===== config.mk =====
export PLATFORM = asap7
export DESIGN_NAME = io_out_uart
export DESIGN_NICKNAME = d
export VERILOG_FILES = /design/src/rtl/io_uart_pkg.sv /design/src/rtl/sync_fifo.sv /design/src/rtl/io_out_uart.sv
export SDC_FILE = /design/constraint.sdc
export NUM_CORES = 1
export LEC_CHECK = 0
export ABC_CLOCK_PERIOD_IN_PS = 250
export BUFFER_PORTS_ARGS = -buffer_cell BUFx2_ASAP7_75t_R
export CELL_PAD_IN_SITES_DETAIL_PLACEMENT = 0
export CELL_PAD_IN_SITES_GLOBAL_PLACEMENT = 1
export CORE_MARGIN = 1.5
export CORE_UTILIZATION = 40
export CORNER = BC
export DETAILED_ROUTE_END_ITERATION = 8
export GPL_ROUTABILITY_DRIVEN = 1
export PLACE_DENSITY = 0.8
export SYNTH_ARGS = -nofsm -noshare
export SYNTH_HDL_FRONTEND = slang
export SYNTH_SLANG_ARGS = --single-unit

===== constraint.sdc =====
# times in ps, capacitances in fF
create_clock -name clock -period 250 [get_ports clock]
set_input_delay 50 -clock clock [delete_from_list [all_inputs] [get_ports clock]]
set_output_delay 50 -clock clock [all_outputs]
set_load 0.5 [all_outputs]

===== src/rtl/io_uart_pkg.sv =====
// rtl/io_uart_pkg.sv - shared transmit FSM encoding and 8N1 frame constants
package io_uart_pkg;

    typedef enum logic [1:0] {
        IDLE  = 2'd0,
        START = 2'd1,
        DATA  = 2'd2,
        STOP  = 2'd3
    } tx_state_e;

    localparam logic START_BIT      = 1'b0;
    localparam logic STOP_BIT       = 1'b1;
    localparam int   DATA_BITS      = 8;
    localparam int   BYTES_PER_WORD = 4;

endpackage


===== src/rtl/sync_fifo.sv =====
// rtl/sync_fifo.sv - synchronous show-ahead FIFO with push/pop/full/empty/count
module sync_fifo #(
    parameter int WIDTH = 32,
    parameter int DEPTH = 4,
    localparam int PW = $clog2(DEPTH),
    localparam int CW = $clog2(DEPTH + 1)
) (
    input  logic             clk_i,
    input  logic             rst_i,
    input  logic             push_i,
    input  logic             pop_i,
    input  logic [WIDTH-1:0] wdata_i,
    output logic [WIDTH-1:0] rdata_o,
    output logic             full_o,
    output logic             empty_o,
    output logic [CW-1:0]    count_o
);

    logic [WIDTH-1:0] mem_q [DEPTH];
    logic [PW-1:0]    wr_ptr_q;
    logic [PW-1:0]    rd_ptr_q;
    logic [CW-1:0]    count_q;
    logic             wr_en;

    // A pop on the same edge frees a slot, so a push into a full FIFO still lands.
    assign full_o  = (count_q == CW'(DEPTH));
    assign empty_o = (count_q == '0);
    assign wr_en   = push_i && (!full_o || pop_i);
    assign rdata_o = mem_q[rd_ptr_q];
    assign count_o = count_q;

    // Storage array; contents are don't-care until written, so no reset.
    always_ff @(posedge clk_i) begin
        if (wr_en) begin
            mem_q[wr_ptr_q] <= wdata_i;
        end
    end

    // Pointers wrap naturally because DEPTH is a power of two.
    always_ff @(posedge clk_i) begin
        if (rst_i) begin
            wr_ptr_q <= '0;
            rd_ptr_q <= '0;
            count_q  <= '0;
        end else begin
            if (wr_en) begin
                wr_ptr_q <= wr_ptr_q + PW'(1);
            end
            if (pop_i) begin
                rd_ptr_q <= rd_ptr_q + PW'(1);
            end
            case ({wr_en, pop_i})
                2'b10:   count_q <= count_q + CW'(1);
                2'b01:   count_q <= count_q - CW'(1);
                default: count_q <= count_q;
            endcase
        end
    end

endmodule


===== src/rtl/io_out_uart.sv =====
// rtl/io_out_uart.sv - captures changes of a 32-bit output word and sends them as 8N1 UART bytes
module io_out_uart
    import io_uart_pkg::*;
#(
    parameter int CLKS_PER_BIT = 10,
    parameter int FIFO_DEPTH   = 4
) (
    input  logic        clock,
    input  logic        reset,
    input  logic [31:0] io_in,
    output logic        io_tx,
    output logic        io_busy,
    output logic        io_overflow,
    output logic [4:0]  io_count
);

    localparam int          CW            = $clog2(FIFO_DEPTH + 1);
    localparam logic [15:0] BAUD_LAST     = 16'(CLKS_PER_BIT - 1);
    localparam logic [2:0]  BIT_IDX_LAST  = 3'(DATA_BITS - 1);
    localparam logic [1:0]  BYTE_IDX_LAST = 2'(BYTES_PER_WORD - 1);

    tx_state_e   state_q, state_d;
    logic [31:0] prev_q;
    logic [31:0] shift_q, shift_d;
    logic [15:0] baud_q, baud_d;
    logic [2:0]  bit_q, bit_d;
    logic [1:0]  byte_q, byte_d;
    logic        tx_q, tx_d;
    logic        ovf_q, ovf_d;
    logic        push, pop, baud_done;
    logic        fifo_full, fifo_empty;
    logic [31:0] fifo_rdata;
    logic [CW-1:0] fifo_count;

    assign push      = (io_in != prev_q);
    assign baud_done = (baud_q == BAUD_LAST);
    assign ovf_d     = ovf_q | (push & fifo_full & ~pop);

    sync_fifo #(
        .WIDTH (32),
        .DEPTH (FIFO_DEPTH)
    ) u_fifo (
        .clk_i   (clock),
        .rst_i   (reset),
        .push_i  (push),
        .pop_i   (pop),
        .wdata_i (io_in),
        .rdata_o (fifo_rdata),
        .full_o  (fifo_full),
        .empty_o (fifo_empty),
        .count_o (fifo_count)
    );

    // Change detector and sticky drop flag; a dropped word still updates prev_q.
    always_ff @(posedge clock) begin
        if (reset) begin
            prev_q <= '0;
            ovf_q  <= 1'b0;
        end else begin
            prev_q <= io_in;
            ovf_q  <= ovf_d;
        end
    end

    // Next-state for the framer; the shift register moves one bit per data bit period.
    always_comb begin
        state_d = state_q;
        baud_d  = baud_q;
        bit_d   = bit_q;
        byte_d  = byte_q;
        shift_d = shift_q;
        pop     = 1'b0;
        case (state_q)
            IDLE: begin
                if (!fifo_empty) begin
                    pop     = 1'b1;
                    shift_d = fifo_rdata;
                    baud_d  = '0;
                    bit_d   = '0;
                    byte_d  = '0;
                    state_d = START;
                end
            end
            START: begin
                if (baud_done) begin
                    baud_d  = '0;
                    bit_d   = '0;
                    state_d = DATA;
                end else begin
                    baud_d = baud_q + 16'd1;
                end
            end
            DATA: begin
                if (baud_done) begin
                    baud_d  = '0;
                    shift_d = {1'b0, shift_q[31:1]};
                    if (bit_q == BIT_IDX_LAST) begin
                        state_d = STOP;
                    end else begin
                        bit_d = bit_q + 3'd1;
                    end
                end else begin
                    baud_d = baud_q + 16'd1;
                end
            end
            STOP: begin
                if (baud_done) begin
                    baud_d = '0;
                    if (byte_q == BYTE_IDX_LAST) begin
                        state_d = IDLE;
                    end else begin
                        byte_d  = byte_q + 2'd1;
                        state_d = START;
                    end
                end else begin
                    baud_d = baud_q + 16'd1;
                end
            end
            default: state_d = IDLE;
        endcase
        // Line level follows the state being entered so io_tx stays registered.
        case (state_d)
            START:   tx_d = START_BIT;
            DATA:    tx_d = shift_d[0];
            default: tx_d = STOP_BIT;
        endcase
    end

    // Framer state register; reset aborts any frame and returns the line to idle.
    always_ff @(posedge clock) begin
        if (reset) begin
            state_q <= IDLE;
            baud_q  <= '0;
            bit_q   <= '0;
            byte_q  <= '0;
            shift_q <= '0;
            tx_q    <= STOP_BIT;
        end else begin
            state_q <= state_d;
            baud_q  <= baud_d;
            bit_q   <= bit_d;
            byte_q  <= byte_d;
            shift_q <= shift_d;
            tx_q    <= tx_d;
        end
    end

    assign io_tx       = tx_q;
    assign io_busy     = (state_q != IDLE) || !fifo_empty;
    assign io_overflow = ovf_q;
    assign io_count    = 5'(fifo_count);

endmodule


==> results.yml, run 1 <==
status:
  status: "finished with violations"
  violations: "setup timing"
floorplanning:
  die-area_um2: 524
  rows: 73
  die_h_um: 22.9
  initial_core_util_pct: 40.4
  coreArea_um2: 392
  dieWidth_um: 22.9
  pin_count: 42
synth:
  syn_area_um2: 158
  synthCells: 1246
  avgSynthCellArea_um2: 0.127
  synth_top_area_cell: "DFFHQNx1"
  synth.top_cells.by_area: "DFFHQNx1 42%, AND4x1 8.6%, AO21x1 7.7%"
  seq_area_frac_synth_pct: 41.6
  synth_top_area_share_pct: 41.6
  yosysWarnings: 1
  synthArstFlopShare_pct: 0
  synth-seq-cells: 226
  synth_cell_types: 35
  ys.flop_type: "DFFHQNx1"
worst_setup_path:
  r2r-start: "prev_q[25]"
  setup.worst_path.start: "prev_q[25]"
  startpoint_type: "flip-flop"
  crit_arrival_ps: 338
  path_class: "flip-flop to flip-flop"
  cp-end-kind: "flip-flop"
  required_ps: 324
  crit_fanout: 44
worst_hold_path:
  hp-start: "io_in[14]"
  min_path_type: "input pin to flip-flop"
placement:
  dp_hpwl_um: 2240
  gp_congestion: 0.564
  io_buffers: 39
  placed_area_um2: 168
cells_and_area:
  design_area_um2: 179
  num-nets-final: 1377
  drive_gt1_share_pct: 34.2
  antenna_cells: 0
  area_delta_synth_final_pct: 13.2
sta:
  drv_slew: 0
  timing.fmax_mhz: 3790
  finalHoldViolations: 0
  fin_ws_ps: -13.7
  max_slew_margin_pct: 76.1
  final.setup_skew_ps: 9.52
  worst_slew_pin_slew_ps: 76.4
  rsz0062_at_grt: "yes"
  setup_violations: 74
  whs_ps: 4.19
  fin_crit_ps: 264
  period_share_pct: 105
routing:
  firstDrtPassIters: 4
  routed_wl_um: 3560
  wire_per_inst_um: 2.35
  drt_iter0_markers: 251
  vias: 11330
  drc: 0
  ant_nets: 0
  via_per_inst: 7.50
global_route:
  grt_pass1_vias: 10197
  grt_max_degree: 45
  groute.usage.overall_pct: 7.88
  overflow: 0
  grt_pass1_wl_um: 5410
cts:
  cts_buffer_depth: 3
  cts_buffers: 28
  clk_latency_ps: 80
  htreeDepth: 1
  clockRootBuffer: "BUFx4"
  numClockSinks: 226
  cts_tree: "built"
  cts.clk_slew.worst_paths_ps: 13
power_and_ir_drop:
  peakVddDrop_v: 0.00948
  leakage_uw: 0.119
  power.density_nw_per_um2: 28300
run:
  max_cap_violations: 0
==> power breakdown <==
| group | switching, uW | internal [uW] | total (uW) |
|---|---|---|---|
| clock network | 524 | 694 | 1220 |
| logic | 900 | 934 | 1830 |
| registers | 157 | 1850 | 2010 |
==> per-stage QoR <==
stage	total power (uW)	setup slack [ps]	setup TNS (ps)	util, %	cells
finish	5060	-13.7	-450	45.8	1511
global route	5220	-7.44	-171	45.8	1511
CTS	5060	0.0920	0	45.5	1503
detailed placement	3840	-35.8	-3905	42.9	1420
global placement	3830	-33.8	-3686	42.9	1420
floorplan	3580	-7.25	-533	-	1247
==> flip-flops by register name (all words and copies together) (netlist names), named ones only <==
signal and count:
shift_q 32, io_tx 1, u_fifo.wr_ptr_q 2, byte_q 2, bit_q 3, u_fifo.count_o 3, state_q 2, baud_q 16
u_fifo.mem_q 128, prev_q 32, u_fifo.rd_ptr_q 2, io_overflow 1
==> worst paths after layout <==
kind | endpoint | slack (ps) | depth (start not counted)
worst max register to register | u_fifo.mem_q[0][4] | -14 | 8
worst min-delay path | prev_q[14] | 4 | 3
worst max-delay path | u_fifo.mem_q[0][4] | -14 | 8
worst min register to register | bit_q[2] | 37 | 1
==> cells in the final DEF, fill, tap and decap left out, types with 56 or more instances in the layout <==
cell type,instances
AND2x2,56
AND4x1,134
AO21x1,140
BUFx2,81
BUFx3,62
DFFHQNx1,221
INVx1,156
NAND2x1,84
OA211x2,67
OA21x2,71
==> synthesized netlist by cell type, types with 17 or more instances <==
cell type	count
AND3x1	18
NAND2x1	84
XNOR2x2	30
INVx1	157
OA211x2	67
NOR2x1	39
OA21x2	71
AND2x2	56
BUFx2	89
DFFHQNx1	226
AND4x1	134
OAI21x1	36
OR3x1	17
AO21x1	140
OR4x1	18
==> logic make-up (layout without fill, tap and decap cells) <==
kind of cell / count (synthesis) / after routing / share of synthesized area (%)
other: 1 / 2 / 0.0276
and+or+nand+nor: 391 / 391 / 23.7
DFF: 226 / 226 / 41.6
AOI/OAI and AO/OA: 333 / 333 / 21.7
xor gates and xnor gates: 37 / 37 / 3.78
buffers and inverters: 258 / 376 / 9.14
==> routing by layer <==
metal	wire (um)	track usage, %	part of all wire, %	vias to the layer above
M6	0	0	0	0
M7	0	0	0	-
M5	87	1.80	2.4	0
M1	-	-	-	4484
M4	315	1.40	8.9	68
M2	1450	19.2	41	6216
M3	1710	15.8	48	562
==> layout make-up <==
class,count,area [um2]
Inverter,157,6.88
Clock inverter,2,0.423
Multi-Input combinational cell,761,78.2
Sequential cell,226,66.0
Tap cell,146,4.26
Clock buffer,50,7.09
Timing Repair Buffer,167,16.2
Fill cell,1953,212
Tie cell,2,0.0875
==> what timing repair did <==
action	in CTS	in global routing
resized for setup	10	10
setup buffers	4	1
pin swaps	4	58
hold endpoints to repair	35	4
hold buffers	27	4
endpoints found under the setup margin	37	82
gates cloned	0	3
==> worst max-delay path, stage by stage (launching register included) <==
cell and delay, ps:
DFFHQNx1 38, XNOR2x2 28, OR4x1 30, OR5x1 27, OR4x2 37, BUFx3 18, BUFx10 18, AND4x1 24
AO21x1 16
Power figures use the tool's default switching activity.
==> run 2, diff against run 1 <==
==> constraint.sdc (replaced) <==
# times in ps, capacitances in fF
create_clock -name clock -period 250 [get_ports clock]
set_input_delay 12.5 -clock clock [delete_from_list [all_inputs] [get_ports clock]]
set_output_delay 12.5 -clock clock [all_outputs]
set_load 0.5 [all_outputs]
==> run 2 against run 1 <==
Against the previous run: the run still ends with setup timing unresolved; final cell count up 5.8%; sequential power hardly changed; utilization grew 1.6 points; total power up 2.3%; wire length grew 0.93%; maximum frequency up 3.9%; register-to-register slack gained 9.9 ps; critical path depth stayed put; die area stayed put; critical path type unchanged; largest cell class unchanged.
==> results.yml, run 2 (synthesized netlist as in run 1, its figures left out) <==
power_and_ir_drop:
  p_comb_share_pct: 35.3
  seq_power_share_pct: 38.9
  power.total_uw: 5180
  power.density_nw_per_um2: 27900
  sw_frac_of_total_pct: 30.8
  p_sw_uw: 1590
  p_int_uw: 3590
  peakVddDrop_v: 0.00790
  pwr-share-clk_pct: 25.8
  leakage_uw: 0.122
global_route:
  grt_pass1_wl_um: 5510
  use_m4_pct: 1.25
  groute.usage.overall_pct: 7.94
  grt_max_degree: 72
  busiest_layer: "M2"
  use_m3_pct: 16.3
  grt_pass1_vias: 10533
  overflow: 0
  globalRoutem2Util_pct: 19.3
cells_and_area:
  largest_reg_flops: 128
  antenna_cells: 0
  final_cell_mix: "225 x DFFHQNx1, 181 x BUFx2, 157 x INVx1"
  final_common_cell: "DFFHQNx1"
  area_delta_synth_final_pct: 17.2
  largestRegisters: "u_fifo.mem_q (128), prev_q (32), shift_q (32)"
  drive_gt1_share_pct: 37.8
  num-nets-final: 1464
  final_cells: 1598
  design_area_um2: 186
  top_register: "u_fifo.mem_q"
sta:
  timing.fmax_mhz: 3940
  fin_crit_ps: 254
  fin_ws_ps: -3.80
  drv_slew: 0
  finalHoldViolations: 0
  rsz0062_at_grt: "yes"
  max_slew_margin_pct: 56.9
  worst_slew_pin_slew_ps: 138
  setup_violations: 34
  period_share_pct: 102
  final.setup_skew_ps: 7.57
worst_setup_path:
  cpMostUsedCell: "BUFx6f"
  startpoint_type: "flip-flop"
  required_ps: 316
  crit_fanout: 6
  cp_cell_sequence: "XNOR2x2, OR4x1, OR5x1, OR4x2, BUFx6f, NAND3x2, BUFx6f, AO21x1"
  critical_path.max_stage_delay_ps: 39
  path_class: "flip-flop to flip-flop"
  crit_arrival_ps: 319
  slowest_stage: "OR4x2"
  cp-end-kind: "flip-flop"
floorplanning:
  pin_count: 42
  die_h_um: 22.9
  coreArea_um2: 392
  dieWidth_um: 22.9
  die-area_um2: 524
  rows: 73
  initial_core_util_pct: 40.4
routing:
  drt_iter0_markers: 271
  via_per_inst: 7.33
  wl_m4_um: 347
  vias: 11711
  ant_nets: 0
  m2_length_um: 1430
  wl_m3_um: 1740
  firstDrtPassIters: 5
  drc: 0
  wire_per_inst_um: 2.25
  routed_wl_um: 3590
placement:
  io_buffers: 39
  gp_congestion: 0.556
  dp.cells: 1400
  dp_hpwl_um: 2170
  placed_area_um2: 166
  dpl_worst_slack_ps: 0.389
cts:
  numClockSinks: 226
  clockRootBuffer: "BUFx4"
  cts_buffer_depth: 3
  cts_tree: "built"
  htreeDepth: 1
  clk_latency_ps: 78
  cts.clk_slew.worst_paths_ps: 13
  cts_buffers: 28
status:
  status: "finished with violations"
  violations: "setup timing"
worst_hold_path:
  min_path_type: "input pin to flip-flop"
run:
  max_cap_violations: 0
-- run 2: changes by cell type in the layout (fill, tap and decap cells not counted), sizes merged --
cell,before,now
BUF,217,301
INV,158,161
-- run 2: critical path: cells and delay by family (launching register included) --
family          cells  cell delay, ps
compound gates      1              15
xor+xnor            1              27
buf+inv             2              40
flops               1              39
simple gates        4             113
-- run 2: cell type report --
| type | instances | area, um2 |
|---|---|---|
| Fill cell | 1983 | 206 |
| Clock buffer | 47 | 7.65 |
| Clock inverter | 5 | 0.642 |
| Timing Repair Buffer | 254 | 22.0 |
| Multi-Input combinational cell | 761 | 78.2 |
| Tie cell | 2 | 0.0875 |
| Tap cell | 146 | 4.26 |
| Sequential cell | 226 | 65.9 |
| Inverter | 157 | 6.87 |
-- run 2: timing repair --
item / in CTS / in global routing
endpoints found under the setup margin: 13 / 115
pin swaps: 0 / 33
cloned: 0 / 5
setup buffers: 0 / 6
resized for setup: 0 / 13
hold buffers: 133 / 2
endpoints found under the hold margin: 207 / 2
-- run 2: worst paths after layout --
kind                          to  cells past startpoint        from  slack (ps)
max          u_fifo.mem_q[1][17]                      8  prev_q[25]          -4
min          u_fifo.mem_q[0][23]                      6   io_in[23]           2
max reg2reg  u_fifo.mem_q[1][17]                      8  prev_q[25]          -4
min reg2reg             bit_q[2]                      1    bit_q[2]          37
-- run 2: power by group through the flow --
stage          combinational (uW)  sequential, uW  clock, uW
2_1_floorplan                1550            2030          0
3_3_place_gp                 1760            2060          0
3_5_place_dp                 1770            2060          0
4_1_cts                      1820            2020       1340
5_1_grt                      1910            2030       1380
6_report                     1830            2020       1330
-- run 2: per-stage QoR --
| stage | setup TNS (ps) | util (%) | hold slack [ps] |
|---|---|---|---|
| floorplan | 0 | - | 15.5 |
| global placement | 0 | 42.3 | 34.2 |
| detailed placement | 0 | 42.3 | 34.3 |
| CTS | -4.58 | 46.9 | 0.0852 |
| global route | -134 | 47.4 | 0.0364 |
| finish | -49.9 | 47.4 | 2.31 |
-- run 2: routing by layer --
| layer | up-vias | share of wire [%] |
|---|---|---|
| M6 | 0 | 0 |
| M4 | 68 | 9.7 |
| M1 | 4657 | - |
| M3 | 601 | 48 |
| M2 | 6383 | 40 |
| M5 | 2 | 2.1 |
| M7 | - | 0 |
==> run 3, diff against run 2 <==
--- a/config.mk
+++ b/config.mk
@@ -6,7 +6,7 @@
 export NUM_CORES = 1
 export LEC_CHECK = 0
 export ABC_CLOCK_PERIOD_IN_PS = 250
-export BUFFER_PORTS_ARGS = -buffer_cell BUFx2_ASAP7_75t_R
+export BUFFER_PORTS_ARGS = -buffer_cell BUFx4_ASAP7_75t_R
 export CELL_PAD_IN_SITES_DETAIL_PLACEMENT = 0
 export CELL_PAD_IN_SITES_GLOBAL_PLACEMENT = 1
 export CORE_MARGIN = 1.5
@@ -17,4 +17,6 @@
 export PLACE_DENSITY = 0.8
 export SYNTH_ARGS = -nofsm -noshare
 export SYNTH_HDL_FRONTEND = slang
+export SYNTH_HIERARCHICAL = 1
+export SYNTH_MINIMUM_KEEP_SIZE = 0
 export SYNTH_SLANG_ARGS = --single-unit
==> run 3 against run 2 <==
Against the previous run: the run still ends with setup timing unresolved; combinational power up 31%; wire length down 11%; final cell count down 3.1%; non-clock buffer count down 14; largest power group unchanged.
==> results.yml, run 3 <==
routing:
  wl_m3_um: 1590
  wl_m4_um: 184
  routed_wl_um: 3200
  drt_iter0_markers: 210
  firstDrtPassIters: 4
  wire_per_inst_um: 2.07
  vias: 10453
  drc: 0
  m2_length_um: 1350
  ant_nets: 0
  via_per_inst: 6.75
synth:
  syn_area_um2: 153
  synth_cell_types: 40
  avgSynthCellArea_um2: 0.128
  synth_top_area_cell: "DFFHQNx1"
  synth-seq-cells: 226
  synth.top_cells.by_area: "DFFHQNx1 43%, AO21x1 9.7%, NOR2x1 9.7%"
  ys.flop_type: "DFFHQNx1"
  synthCells: 1195
  synth_top_area_share_pct: 42.9
  synth_most_common_cell: "DFFHQNx1"
  seq_area_frac_synth_pct: 42.9
  yosysWarnings: 33
  synth_common_cells: "226 x DFFHQNx1, 170 x AO21x1, 170 x NOR2x1"
  synthArstFlopShare_pct: 0
power_and_ir_drop:
  pwr-share-clk_pct: 18.4
  seq_power_share_pct: 41.6
  leakage_uw: 0.114
  power.total_uw: 6000
  p_int_uw: 4060
  peakVddDrop_v: 0.00773
  sw_frac_of_total_pct: 32.3
  p_sw_uw: 1940
  power.density_nw_per_um2: 33600
  p_comb_share_pct: 40.0
worst_setup_path:
  slowest_stage: "OA211x2"
  crit_fanout: 14
  critical_path.max_stage_delay_ps: 41
  cp-end-kind: "flip-flop"
  required_ps: 312
  startpoint_type: "flip-flop"
  cp_cell_sequence: "XOR2x2, AND4x1, AND4x1, NAND2x1, AND2x2, OA211x2, BUFx3, NOR2x1, AO21x1"
  cp_top_family: "simple AND/OR/NAND/NOR gates"
  cp_num_buf_inv: 1
  crit_arrival_ps: 314
  path_class: "flip-flop to flip-flop"
  cpMostUsedCell: "AND4x1"
placement:
  dp_hpwl_um: 2010
  placed_area_um2: 160
  gp_congestion: 0.543
  dp.cells: 1354
  dpl_worst_slack_ps: 10.8
  io_buffers: 39
cts:
  numClockSinks: 226
  cts_buffers: 26
  clk_latency_ps: 74
  cts_buffer_depth: 3
  cts_tree: "built"
  cts.clk_slew.worst_paths_ps: 12
  htreeDepth: 1
  clockRootBuffer: "BUFx4"
floorplanning:
  initial_core_util_pct: 40.4
  coreArea_um2: 380
  die_h_um: 22.6
  dieWidth_um: 22.6
  die-area_um2: 510
  rows: 72
  pin_count: 42
global_route:
  grt_pass1_vias: 9508
  groute.usage.overall_pct: 7.32
  grt_max_degree: 57
  grt_pass1_wl_um: 4890
  overflow: 0
status:
  violations: "setup timing"
  status: "finished with violations"
sta:
  drv_slew: 0
  timing.fmax_mhz: 3970
  setup_violations: 7
  whs_ps: 2.87
  final.setup_skew_ps: 5.76
  max_slew_margin_pct: 64.6
  period_share_pct: 101
  rsz0062_at_grt: "yes"
  fin_ws_ps: -1.95
  fin_crit_ps: 252
  worst_slew_pin_slew_ps: 113
  finalHoldViolations: 0
cells_and_area:
  final_cell_mix: "222 x DFFHQNx1, 170 x AO21x1, 165 x NOR2x1"
  top_register: "u_fifo/mem_q"
  drive_gt1_share_pct: 38.6
  area_delta_synth_final_pct: 16.5
  design_area_um2: 179
  largestRegisters: "u_fifo/mem_q (128), prev_q (32), shift_q (32)"
  final_common_cell: "DFFHQNx1"
  antenna_cells: 0
  largest_reg_flops: 128
  final_cells: 1549
  num-nets-final: 1423
worst_hold_path:
  min_path_type: "input pin to flip-flop"
run:
  max_cap_violations: 0
## run 3: changes by cell type in the layout (fill, tap and decap cells not counted), sizes merged, moves of 31 or more
cell / previous run / this run
INV: 161 / 127
XOR2: 3 / 34
AND3: 18 / 49
AO21: 140 / 200
OAI21: 36 / 4
NOR2: 39 / 170
AND4: 134 / 13
XNOR2: 34 / 3
## run 3: cell families (layout without fill, tap and decap cells)
family | Yosys count | in the layout | synth area share, %
simple gates | 395 | 395 | 23.7
compound gates | 334 | 334 | 21.2
flops | 226 | 226 | 42.9
buf+inv | 202 | 411 | 8.25
xor+xnor | 37 | 37 | 3.87
other cells | 1 | 2 | 0.0285
## run 3: final cells by class
class / instances / area, um2
flip-flops and latches: 226 / 66.0
multi-input cells: 766 / 75.3
tie cells: 2 / 0.0875
inverters: 127 / 5.60
well taps: 144 / 4.20
fillers: 1857 / 201
repair buffers: 240 / 21.3
clock buffers: 44 / 6.33
## run 3: worst min-delay path, delay by kind of cell
kind	cells	cell delay, ps
AOI/OAI and AO/OA	1	16
buffers and inverters	4	58
## run 3: path summary, 6_finish.rpt
path / slack [ps] / depth (start not counted) / start / endpoint
setup reg to reg: -2 / 9 / prev_q[3] / u_fifo/mem_q[2][25]
hold / removal: 3 / 5 / io_in[13] / u_fifo/mem_q[2][13]
hold reg to reg: 39 / 1 / u_fifo/mem_q[1][9] / u_fifo/mem_q[1][9]
setup / recovery: -2 / 9 / prev_q[3] / u_fifo/mem_q[2][25]
## run 3: what timing repair did
item / CTS / global route
endpoints found under the setup margin: 0 / 6
hold buffers: 136 / 3
hold endpoints to repair: 190 / 5
gates resized for setup: 0 / 13
setup buffers: 0 / 9
## run 3: per-layer routing
metal | global-route usage (%) | share of wire (%)
M2 | 17.4 | 42
M3 | 15.3 | 50
M4 | 1.23 | 5.7
M5 | 1.47 | 2.4
M6 | 0 | 0
M7 | 0 | 0
## run 3: power by group through the flow
stage / combinational (uW) / clock (uW) / sequential (uW)
after floorplan: 2010 / 0 / 2510
after global routing: 2510 / 1150 / 2520
after detailed placement: 2270 / 0 / 2530
after global placement: 2250 / 0 / 2530
final: 2400 / 1100 / 2500
after CTS: 2360 / 1110 / 2490
## run 3: per-stage QoR
step	util [%]	TNS (ps)
floorplan	-	0
global placement	42.2	0
detailed placement	42.2	0
CTS	46.5	0
global route	47.1	-65.7
finish	47.1	-7.01
